===== src/rtl/nn_pkg.sv =====
// Shared types and fixed-point helpers for the dense-layer pipeline stages.
package nn_pkg;

  localparam int unsigned NN_DW   = 8;
  localparam int unsigned NN_FRAC = 4;
  localparam int          NN_ONE  = 1 << NN_FRAC;

  typedef enum logic [2:0] {
    IDLE,
    BIAS,
    MAC,
    ACT,
    DONE
  } nn_layer_state_t;

  // Rescale an accumulator back to Q(dw-frac).frac, clamp to the positive
  // output range and apply ReLU. Only the low dw bits of the result matter.
  function automatic logic signed [31:0] sat_relu(input logic signed [31:0] acc,
                                                  input int unsigned dw,
                                                  input int unsigned frac);
    logic signed [31:0] y;
    logic signed [31:0] y_max;
    y     = acc >>> frac;
    y_max = (32'sd1 <<< (dw - 1)) - 32'sd1;
    if (y < 32'sd0) begin
      sat_relu = '0;
    end else if (y > y_max) begin
      sat_relu = y_max;
    end else begin
      sat_relu = y;
    end
  endfunction

endpackage


===== src/rtl/nn_weight_rom.sv =====
// Constant weight/bias table for one dense layer, read combinationally by (neuron, input).
module nn_weight_rom
  import nn_pkg::*;
#(
  parameter int unsigned N_IN  = 2,
  parameter int unsigned N_OUT = 2,
  parameter int unsigned DW    = NN_DW,
  parameter logic [N_OUT*N_IN*DW-1:0] W_INIT = '0,
  parameter logic [N_OUT*DW-1:0]      B_INIT = '0,
  localparam int unsigned JW = (N_OUT > 1) ? $clog2(N_OUT) : 1
) (
  input  logic        [JW-1:0]            j,
  input  logic        [$clog2(N_IN)-1:0]  i,
  output logic signed [DW-1:0]            w,
  output logic signed [DW-1:0]            b
);

  logic signed [DW-1:0] w_tab [N_OUT][N_IN];
  logic signed [DW-1:0] b_tab [N_OUT];

  for (genvar jj = 0; jj < N_OUT; jj++) begin : g_neuron
    assign b_tab[jj] = B_INIT[jj*DW +: DW];
    for (genvar ii = 0; ii < N_IN; ii++) begin : g_input
      assign w_tab[jj][ii] = W_INIT[(jj*N_IN+ii)*DW +: DW];
    end
  end

  // Table lookup for the currently selected neuron and input.
  always_comb begin
    w = w_tab[j][i];
    b = b_tab[j];
  end

endmodule


===== src/rtl/nn_dense_layer.sv =====
// Fully-connected fixed-point layer with ReLU: reads inputs from the upstream
// channel one address per cycle, MACs them per neuron, and raises ack_layer when done.
module nn_dense_layer
  import nn_pkg::*;
#(
  parameter int unsigned N_IN  = 2,
  parameter int unsigned N_OUT = 2,
  parameter int unsigned DW    = NN_DW,
  parameter int unsigned FRAC  = NN_FRAC,
  parameter int unsigned ACC_W = 20,
  parameter logic [N_OUT*N_IN*DW-1:0] W_INIT = '0,
  parameter logic [N_OUT*DW-1:0]      B_INIT = '0
) (
  input  logic                     clk,
  input  logic                     rst,
  input  logic                     req,
  output logic                     in_trig,
  output logic [$clog2(N_IN)-1:0]  in_addr,
  input  logic signed [DW-1:0]     in_data,
  output logic [N_OUT*DW-1:0]      a_out,
  output logic                     ack_layer
);

  localparam int unsigned AW = $clog2(N_IN);
  localparam int unsigned JW = (N_OUT > 1) ? $clog2(N_OUT) : 1;
  localparam logic [AW-1:0] I_LAST = AW'(N_IN - 1);
  localparam logic [JW-1:0] J_LAST = JW'(N_OUT - 1);

  nn_layer_state_t state_q, state_d;
  logic [AW-1:0]           i_q, i_d;
  logic [JW-1:0]           j_q, j_d;
  logic signed [ACC_W-1:0] acc_q, acc_d;
  logic [N_OUT*DW-1:0]     a_out_q, a_out_d;

  logic signed [DW-1:0]    w;
  logic signed [DW-1:0]    b;
  logic signed [2*DW-1:0]  prod;
  logic [DW-1:0]           y_act;

  nn_weight_rom #(
    .N_IN  (N_IN),
    .N_OUT (N_OUT),
    .DW    (DW),
    .W_INIT(W_INIT),
    .B_INIT(B_INIT)
  ) u_rom (
    .j(j_q),
    .i(i_q),
    .w(w),
    .b(b)
  );

  assign a_out     = a_out_q;
  assign ack_layer = (state_q == DONE);

  // Datapath helpers: full-width signed product and the activated result of acc.
  always_comb begin
    prod  = in_data * w;
    y_act = DW'(sat_relu(32'(acc_q), DW, FRAC));
  end

  // Next-state, counters, accumulator and channel read strobes.
  // The read for input i+1 is issued while input i is being accumulated,
  // so each input costs exactly one MAC cycle.
  always_comb begin
    state_d = state_q;
    i_d     = i_q;
    j_d     = j_q;
    acc_d   = acc_q;
    a_out_d = a_out_q;
    in_trig = 1'b0;
    in_addr = '0;
    case (state_q)
      IDLE: begin
        if (req && !ack_layer) begin
          state_d = BIAS;
        end
      end
      BIAS: begin
        acc_d   = ACC_W'(b) <<< FRAC;
        in_trig = 1'b1;
        in_addr = '0;
        i_d     = '0;
        state_d = MAC;
      end
      MAC: begin
        acc_d = acc_q + ACC_W'(prod);
        if (i_q == I_LAST) begin
          state_d = ACT;
        end else begin
          in_trig = 1'b1;
          in_addr = i_q + 1'b1;
          i_d     = i_q + 1'b1;
        end
      end
      ACT: begin
        a_out_d[j_q*DW +: DW] = y_act;
        if (j_q == J_LAST) begin
          state_d = DONE;
        end else begin
          j_d     = j_q + 1'b1;
          state_d = BIAS;
        end
      end
      DONE: begin
        if (!req) begin
          state_d = IDLE;
          j_d     = '0;
        end
      end
      default: state_d = IDLE;
    endcase
  end

  // State and datapath registers with synchronous reset.
  always_ff @(posedge clk) begin
    if (rst) begin
      state_q <= IDLE;
      i_q     <= '0;
      j_q     <= '0;
      acc_q   <= '0;
      a_out_q <= '0;
    end else begin
      state_q <= state_d;
      i_q     <= i_d;
      j_q     <= j_d;
      acc_q   <= acc_d;
      a_out_q <= a_out_d;
    end
  end

endmodule

===== config.mk =====
export PLATFORM = asap7
export DESIGN_NAME = nn_dense_layer
export DESIGN_NICKNAME = d
export VERILOG_FILES = /design/src/rtl/nn_pkg.sv /design/src/rtl/nn_weight_rom.sv /design/src/rtl/nn_dense_layer.sv
export SDC_FILE = /design/constraint.sdc
export NUM_CORES = 1
export LEC_CHECK = 0
export ABC_AREA = 1
export BUFFER_PORTS_ARGS = -buffer_cell BUFx2_ASAP7_75t_R
export CAP_MARGIN = 10
export CELL_PAD_IN_SITES_DETAIL_PLACEMENT = 1
export CELL_PAD_IN_SITES_GLOBAL_PLACEMENT = 2
export CORE_UTILIZATION = 23
export CORNER = TC
export CTS_BUF_LIST = BUFx8_ASAP7_75t_R
export CTS_CLUSTER_DIAMETER = 8
export CTS_CLUSTER_SIZE = 28
export DETAILED_ROUTE_END_ITERATION = 7
export PLACE_DENSITY_LB_ADDON = 0.25
export SETUP_SLACK_MARGIN = 2.0
export SLEW_MARGIN = 20
export SYNTH_ARGS = -nofsm -noshare
export SYNTH_HDL_FRONTEND = slang
export SYNTH_SLANG_ARGS = --single-unit

===== constraint.sdc =====
# times in ps, capacitances in fF
create_clock -name clk -period 230 [get_ports clk]
set_clock_uncertainty 5 [all_clocks]
set_input_delay 0 -clock clk [delete_from_list [all_inputs] [get_ports clk]]
set_output_delay 0 -clock clk [all_outputs]
set_load 2 [all_outputs]

==> results of run 1 <==
-- kinds of logic (layout without fill, tap and decap cells) --
| family | after synthesis | count (layout) | share of synthesized area, % |
|---|---|---|---|
| AND/OR/NAND/NOR | 17 | 17 | 35.9 |
| AO/OA/AOI/OAI | 7 | 7 | 12.5 |
| other | 1 | 16 | 0.763 |
| buffers and inverters | 22 | 21 | 25.4 |
| flip-flops | 5 | 5 | 25.4 |
-- cell usage in the layout, fill, tap and decap left out, types with 3 or more instances in the layout --
master and instances:
BUFx2 9, BUFx8 3, DFFHQNx1 3, INVx1 6
NAND2x1 3, NAND2x2 3, NOR2x2 3, OA21x2 3
TIELOx1 16
-- final timing paths --
kind / endpoint / slack [ps]
worst min register to register: j_q / 72
worst max-delay path: in_trig / 9
worst max register to register: state_q[2] / 26
worst min-delay path: state_q[2] / 14
-- repair_timing --
| item | in CTS | in global routing |
|---|---|---|
| gates resized for setup | 1 | 2 |
| hold endpoints to repair | 5 | 0 |
| hold buffers | 4 | 0 |
| setup buffers | 0 | 2 |
| endpoints found under the setup margin | 1 | 1 |
-- metal layers --
metal,vias to the layer above,global-route usage (%),part of all wire (%)
M5,0,2.24,9.7
M7,-,0,0
M6,0,0,0
M3,26,3.79,40
M2,186,4.99,38
M1,154,-,-
M4,14,1.77,11
-- critical path, cell delays in order (launching register included) --
cell      delay, ps
DFFHQNx2         74
INVx1            23
AND3x1           37
AO21x1           20
BUFx2            20
-- stage by stage --
| stage | util (%) | setup WS [ps] | total power, uW | std cells |
|---|---|---|---|---|
| 2_1_floorplan | - | 40.1 | 71.6 | 67 |
| 3_3_place_gp | 27.8 | 30.6 | 72.9 | 92 |
| 3_5_place_dp | 27.8 | 30.5 | 72.9 | 92 |
| 4_1_cts | 31.4 | 3.43 | 130 | 100 |
| 5_1_grt | 32.5 | 1.99 | 135 | 102 |
| 6_report | 32.5 | 9.40 | 130 | 102 |
-- power by group through the flow --
stage                     combinational [uW]  sequential, uW  clock (uW)
final                                   36.5            37.7        56.2
after global routing                    38.7            38.1        58.3
after CTS                               36.4            37.1        56.8
after detailed placement                35.2            37.7           0
after global placement                  35.1            37.8           0
after floorplan                         34.4            37.2           0
-- area by class of cell --
class	instances	area, sq um
clock buffer	3	0.525
clock inverter	1	0.0437
fill	168	16.1
inverter	6	0.292
multi-input combinational	24	2.83
sequential	5	1.49
tap	36	1.05
tie	16	0.700
timing repair buffer	11	0.831
-- sequential cells by signal (all words and copies together) (netlist names) --
signal,count
state_q,3
i_q,1
j_q,1
==> flow_metrics.env, run 1 <==
export IMPL_status="completed"
export IMPL_io_pins=30
export IMPL_hold_class="input pin to flop"
export IMPL_grt_first_pass_wirelength_um=154
export IMPL_hp_start="rst"
export IMPL_reg2reg_from="state_q[2]"
export IMPL_post_route_min_period_ps=221
export IMPL_vdd_drop_max_v=0.00437
export IMPL_whs_ps=14.5
export IMPL_synth_seq_cells=5
export IMPL_drc=0
export IMPL_yosys_warnings=1
export IMPL_slew_headroom_pct=78.2
export IMPL_async_reset_ff_share_pct=0
export IMPL_finish_instance_area_sq_um=7.76
export IMPL_drive_gt1_share_pct=43.9
export IMPL_required_ps=225
export IMPL_arrival_ps=216
export IMPL_startpoint="state_q[0]"
export IMPL_syn_to_final_growth_pct=35.4
export IMPL_fmax_ghz=4.53
export IMPL_die_w_um=6.99
export IMPL_end_kind="output port"
export IMPL_reg2reg_depth=6
export IMPL_ant_nets=0
export IMPL_clock_path_buffers=2
export IMPL_drv_slew=0
export IMPL_portBuffers=5
export IMPL_setup_viol=0
export IMPL_syn_area_per_cell_sq_um=0.110
export IMPL_cts_root_buf="BUFx8"
export IMPL_wl_m2_um=35
export IMPL_clk_latency_ps=41
export IMPL_start_util_pct=24.0
export IMPL_rsz0062_at_grt="yes"
export IMPL_synth_ff_type="DFFHQNx1"
export IMPL_power_density_nw_per_um2=16800
export IMPL_wire_per_inst_um=0.912
export IMPL_antennaDiodeCount=0
export IMPL_yosys_area_top_type_share_pct=25.4
export IMPL_clock_sinks=5
export IMPL_path_clk_slew_ps=9
export IMPL_num_rows=18
export IMPL_vias=380
export IMPL_grt_use_total_pct=2.53
export IMPL_die_area_sq_um=48.9
export IMPL_maxCapViolations=0
export IMPL_synth_cell_types=17
export IMPL_place_gp_congestion=0.462
export IMPL_clkPwrFrac_pct=43.1
export IMPL_dp_hpwl_um=81.5
export IMPL_worst_path_max_fanout=5
export IMPL_syn_area_sq_um=5.73
export IMPL_grt_max_degree=7
export IMPL_m4WireLength_um=10
export IMPL_drt_iter0_drc=0
export IMPL_synth_common_cells="BUFx2, DFFHQNx1, INVx1"
export IMPL_fin_tns_setup_ps=0
export IMPL_path_class="flop to output port"
export IMPL_seq_area_frac_synth_pct=25.4
export IMPL_synth_largest_area_cell="DFFHQNx1"
export IMPL_cts_inserted_buffers=3
export IMPL_core_sq_um=23.9
export IMPL_leakagePower_uw=0.00600
export IMPL_min_period_over_period_pct=95.9
export IMPL_layout_nets=78
export IMPL_dr_pass1_iters=1
export IMPL_seq_power_share_pct=28.9
export IMPL_wl_um=93
export IMPL_p_int_uw=92.1
export IMPL_synth_most_common_cell="BUFx2"
export IMPL_wl_m3_um=37
export IMPL_cts_htree_levels=1
export IMPL_start_kind="flop"
export IMPL_die_h_um=6.99
export IMPL_drt_vias_per_instance=3.73
export IMPL_p_switching_uw=38.3
export IMPL_sw_frac_of_total_pct=29.4
export IMPL_whs_path_depth=5
export IMPL_place_area_sq_um=6.63
export IMPL_grt_pass1_vias=402
export IMPL_synth_area_leaders="DFFHQNx1, BUFx2, NOR2x2"
export IMPL_syn_instance_count=52
export IMPL_globalRoute_totalOverflow=0
export IMPL_tightest_slew_ps=69.7
export IMPL_combPwrFrac_pct=28.0
export IMPL_cts_tree="built"
export IMPL_hold_viol=0
(Power assumes the default switching activity.)
==> run 2, diff against run 1 <==
Settings changed: RECOVER_POWER from default to 100.
==> run 2 against run 1 <==
Against the previous run: die area unchanged; count of clock-buffer cells in the layout did not move; largest power group unchanged; cell area is 0.75% lower; setup slack got worse by 0.36 ps; highest routed layer unchanged; via count grew 0.53%.
==> flow_metrics.env, run 2 (synthesized netlist as in run 1, its figures left out) <==
export IMPL_totalPowerFinal_uw=130
export IMPL_drive_gt1_share_pct=42.4
export IMPL_start_kind="flop"
export IMPL_fin_tns_setup_ps=0
export IMPL_die_w_um=6.99
export IMPL_clock_sinks=5
export IMPL_end_kind="output port"
export IMPL_path_class="flop to output port"
export IMPL_cts_inserted_buffers=3
export IMPL_drt_vias_per_instance=3.75
export IMPL_num_rows=18
export IMPL_min_period_over_period_pct=96.1
export IMPL_wire_per_inst_um=0.912
export IMPL_final_cell_mix="TIELOx1, BUFx2, INVx1"
export IMPL_core_sq_um=23.9
export IMPL_cts_htree_levels=1
export IMPL_maxUsedRoutingLayer="M5"
export IMPL_p_int_uw=92.1
export IMPL_drt_iter0_drc=0
export IMPL_largest_register="state_q"
export IMPL_m4WireLength_um=10
export IMPL_hold_viol=0
export IMPL_fmax_ghz=4.53
export IMPL_dp_cells=92
export IMPL_globalRoute_totalOverflow=0
export IMPL_die_h_um=6.99
export IMPL_grt_use_total_pct=2.53
export IMPL_place_gp_congestion=0.462
export IMPL_sw_frac_of_total_pct=29.4
export IMPL_io_pins=30
export IMPL_hold_class="input pin to flop"
export IMPL_cts_root_buf="BUFx8"
export IMPL_place_area_sq_um=6.63
export IMPL_ant_nets=0
export IMPL_power_density_nw_per_um2=16900
export IMPL_clk_latency_ps=41
export IMPL_tightest_slew_ps=70.0
export IMPL_combPwrFrac_pct=28.0
export IMPL_syn_to_final_growth_pct=34.3
export IMPL_largest_reg_flops=3
export IMPL_maxCapViolations=0
export IMPL_path_clk_slew_ps=9
export IMPL_clock_path_buffers=2
export IMPL_grt_first_pass_wirelength_um=154
export IMPL_final_common_cell="TIELOx1"
export IMPL_wl_m3_um=37
export IMPL_drv_slew=0
export IMPL_post_route_min_period_ps=221
export IMPL_setup_viol=0
export IMPL_vias=382
export IMPL_wl_um=93
export IMPL_finish_instance_area_sq_um=7.70
export IMPL_clkPwrFrac_pct=43.1
export IMPL_slew_headroom_pct=78.1
export IMPL_required_ps=225
export IMPL_wl_m2_um=35
export IMPL_grt_max_degree=7
export IMPL_cts_tree="built"
export IMPL_portBuffers=5
export IMPL_die_area_sq_um=48.9
export IMPL_layoutNonFillerInstCount=102
export IMPL_worst_path_max_fanout=5
export IMPL_layout_nets=78
export IMPL_rsz0062_at_grt="yes"
export IMPL_arrival_ps=216
export IMPL_antennaDiodeCount=0
export IMPL_leakagePower_uw=0.00576
export IMPL_dr_pass1_iters=1
export IMPL_vdd_drop_max_v=0.00438
export IMPL_seq_power_share_pct=28.9
export IMPL_dp_hpwl_um=81.5
export IMPL_grt_pass1_vias=402
export IMPL_reg_top3="state_q x3, i_q x1, j_q x1"
export IMPL_status="completed"
export IMPL_start_util_pct=24.0
export IMPL_p_switching_uw=38.3
export IMPL_drc=0
run 2: changes by cell type in the layout (fill, tap and decap cells not counted):
cell | before | now
BUFx3 | 2 | 0
INVx1 | 6 | 7
BUFx2 | 9 | 11
INVx3 | 1 | 0
run 2: timing repair:
item                                    in CTS  in global routing
setup buffers                                0                  2
resized for setup                            1                  2
endpoints found under the setup margin       1                  1
hold buffers                                 4                  0
hold endpoints to repair                     5                  0
run 2: area by class of cell:
type | count | area (sq um)
clock buffers | 3 | 0.525
flip-flops and latches | 5 | 1.49
clock inverters | 1 | 0.0437
fillers | 168 | 16.2
well taps | 36 | 1.05
repair buffers | 11 | 0.802
inverters | 6 | 0.262
tie cells | 16 | 0.700
multi-input cells | 24 | 2.83
run 2: metrics by stage:
stage | util, % | hold WS, ps | setup slack [ps]
after floorplan | - | -10.3 | 40.1
after global placement | 27.8 | 13.6 | 30.6
after detailed placement | 27.8 | 14.1 | 30.5
after CTS | 31.4 | 15.1 | 3.43
after global routing | 32.2 | 16.6 | 1.99
final | 32.2 | 14.5 | 9.05
run 2: worst paths after layout:
check / startpoint / end / slack (ps) / cells past startpoint
setup / recovery: state_q[0] / in_trig / 9 / 4
hold reg to reg: j_q / j_q / 72 / 2
setup reg to reg: state_q[2] / state_q[2] / 11 / 6
hold / removal: rst / state_q[2] / 14 / 5
run 2: critical path, cell delays in order (launching register included):
cell and delay (ps):
DFFHQNx2 74, INVx1 23, AND3x1 37, AO21x1 20, BUFx2 20
run 2: power groups by stage:
stage	logic, uW	registers (uW)	clock network (uW)
2_1_floorplan	34.4	37.2	0
3_3_place_gp	35.1	37.8	0
3_5_place_dp	35.2	37.7	0
4_1_cts	36.4	37.1	56.8
5_1_grt	38.7	38.1	58.3
6_report	36.5	37.7	56.2
run 2: metal layers:
layer  vias to the layer above  GRT usage (%)
M7                           -              0
M6                           0              0
M5                           0           2.24
M4                          14           1.77
M3                          26           3.79
M2                         188           4.99
M1                         154              -
==> run 3, diff against run 2 <==
Settings changed: ABC_AREA 1 to default.
==> run 3 against run 2 <==
Against the previous run: register-to-register slack improved by 30 ps; clock power increased by 0.7%; cell area is 0.76% lower; setup slack improved by 1.4 ps; core utilization down 0.93 points; final cell count up 2.0%; hold slack got worse by 4.6 ps; non-clock buffer count increased by 2.
==> flow_metrics.env, run 3 <==
export IMPL_hold_viol=0
export IMPL_io_pins=30
export IMPL_leakagePower_uw=0.00592
export IMPL_drv_slew=0
export IMPL_end_kind="output port"
export IMPL_syn_area_sq_um=5.86
export IMPL_fmax_ghz=4.56
export IMPL_fin_tns_setup_ps=0
export IMPL_synth_ff_type="DFFHQNx1"
export IMPL_cts_htree_levels=1
export IMPL_cts_root_buf="BUFx8"
export IMPL_place_gp_congestion=0.462
export IMPL_reg2reg_depth=4
export IMPL_arrival_ps=215
export IMPL_grt_pass1_vias=430
export IMPL_num_rows=18
export IMPL_vdd_drop_max_v=0.00787
export IMPL_synth_most_common_cell="BUFx2"
export IMPL_layout_nets=80
export IMPL_synth_seq_cells=5
export IMPL_reg_top3="state_q x3, i_q x1, j_q x1"
export IMPL_hold_class="input pin to flop"
export IMPL_dp_hpwl_um=85.6
export IMPL_tightest_slew_ps=73.4
export IMPL_core_sq_um=24.4
export IMPL_largest_reg_flops=3
export IMPL_place_area_sq_um=6.62
export IMPL_drt_vias_per_instance=3.97
export IMPL_slowest_delay_ps=75
export IMPL_die_h_um=7.05
export IMPL_cts_inserted_buffers=3
export IMPL_syn_to_final_growth_pct=30.4
export IMPL_portBuffers=5
export IMPL_setup_viol=0
export IMPL_final_common_cell="TIELOx1"
export IMPL_globalRoute_totalOverflow=0
export IMPL_fillers=162
export IMPL_rsz0062_at_grt="no"
export IMPL_cts_tree="built"
export IMPL_worst_path_max_fanout=6
export IMPL_wire_per_inst_um=1.06
export IMPL_grt_first_pass_wirelength_um=174
export IMPL_post_route_min_period_ps=220
export IMPL_yosys_area_top_type_share_pct=24.9
export IMPL_ant_nets=0
export IMPL_seq_area_frac_synth_pct=24.9
export IMPL_syn_area_per_cell_sq_um=0.107
export IMPL_die_area_sq_um=49.7
export IMPL_grt_use_total_pct=2.87
export IMPL_antennaDiodeCount=0
export IMPL_wl_um=110
export IMPL_status="completed"
export IMPL_die_w_um=7.05
export IMPL_path_class="flop to output port"
export IMPL_path_cells="INVx5 > AND3x1 > AO21x1 > AND2x2 > BUFx2"
export IMPL_synth_largest_area_cell="DFFHQNx1"
export IMPL_slew_headroom_pct=77.1
export IMPL_start_util_pct=24.0
export IMPL_clock_sinks=5
export IMPL_vias=413
export IMPL_power_density_nw_per_um2=29300
export IMPL_synth_area_leaders="DFFHQNx1, BUFx2, AO21x1"
export IMPL_min_period_over_period_pct=95.5
export IMPL_async_reset_ff_share_pct=0
export IMPL_final_core_util_pct=31.3
export IMPL_grt_max_degree=11
export IMPL_syn_instance_count=55
export IMPL_path_clk_slew_ps=9
export IMPL_drc=0
export IMPL_finish_instance_area_sq_um=7.64
export IMPL_drt_iter0_drc=8
export IMPL_maxCapViolations=0
export IMPL_largest_register="state_q"
export IMPL_crit_slowest_cell="DFFHQNx2"
export IMPL_start_kind="flop"
export IMPL_required_ps=225
export IMPL_drive_gt1_share_pct=33.8
export IMPL_clk_latency_ps=41
export IMPL_synth_cell_types=19
export IMPL_whs_path_depth=4
export IMPL_dr_pass1_iters=2
export IMPL_synth_common_cells="BUFx2, AO21x1, AND3x1, DFFHQNx1, INVx1"
export IMPL_yosys_warnings=1
export IMPL_final_cell_mix="TIELOx1, BUFx2, AO21x1"
export IMPL_clock_path_buffers=2
## run 3: changes by cell type in the layout (fill, tap and decap cells not counted), sizes merged, moves of 2 or more
cell   change
BUF        +2
AND3       +4
OA21       -3
NAND3      -2
NAND2      -4
NOR2       -4
AO21       +4
AND4       +3
XOR2       +2
## run 3: logic make-up (layout without fill, tap and decap cells)
group | count (synthesis) | after routing | synth area share, %
other | 1 | 16 | 0.746
and+or+nand+nor | 15 | 15 | 24.9
AOI/OAI and AO/OA | 8 | 8 | 13.9
buffers and inverters | 24 | 22 | 30.1
DFF | 5 | 5 | 24.9
xor gates and xnor gates | 2 | 2 | 5.47
## run 3: cell type report
cell class                      instances  area, sq um  share of cell area (%)
Inverter                                5        0.277                    3.63
Timing Repair Buffer                   13        0.991                    13.0
Multi-Input combinational cell         25         2.58                    33.8
Tap cell                               36         1.05                    13.7
Clock inverter                          1       0.0437                   0.573
Clock buffer                            3        0.525                    6.87
Tie cell                               16        0.700                    9.16
Sequential cell                         5         1.47                    19.3
## run 3: final timing paths
check                                 from  slack (ps)          to
worst max-delay path            state_q[1]          10     in_trig
worst min register to register         j_q          71  state_q[2]
worst max register to register  state_q[1]          41  state_q[0]
worst min-delay path                   req          10  state_q[2]
## run 3: stage by stage
step | power (uW) | cells | hold slack, ps | worst slack [ps]
final | 224 | 104 | 9.85 | 10.5
after global placement | 162 | 94 | 11.9 | 33.7
after floorplan | 153 | 70 | -10.3 | 48.8
after global routing | 234 | 104 | 12.8 | 1.15
after detailed placement | 160 | 94 | 11.7 | 34.5
after CTS | 221 | 102 | 11.0 | 5.83
## run 3: repair_timing
item,4_1_cts,5_1_grt
hold buffers,4,0
resized for setup,1,0
hold endpoints to repair,5,0
setup endpoints to repair,1,1
setup buffers,0,2
## run 3: metal layers
layer	vias to the layer above	part of all wire, %	track usage, %	wire length (um)
M1	171	-	-	-
M2	202	40	5.47	44
M3	27	39	4.46	43
M4	13	13	3.09	14
M5	0	7.3	1.45	8
M6	0	0	0	0
M7	-	0	0	0
## run 3: power by group
group | internal, uW | leakage [uW] | switching, uW
logic | 59.0 | 0.00400 | 48.7
registers | 44.2 | 0.00117 | 15.4
clock network | 44.6 | 0.000742 | 12.0
total | 148 | 0.00592 | 76.1
## run 3: critical path, delay by kind of cell, from the launching register on
kind                   cells  cell delay [ps]
AOI/OAI and AO/OA          1               16
DFF                        1               75
buffers and inverters      2               37
and+or+nand+nor            2               45
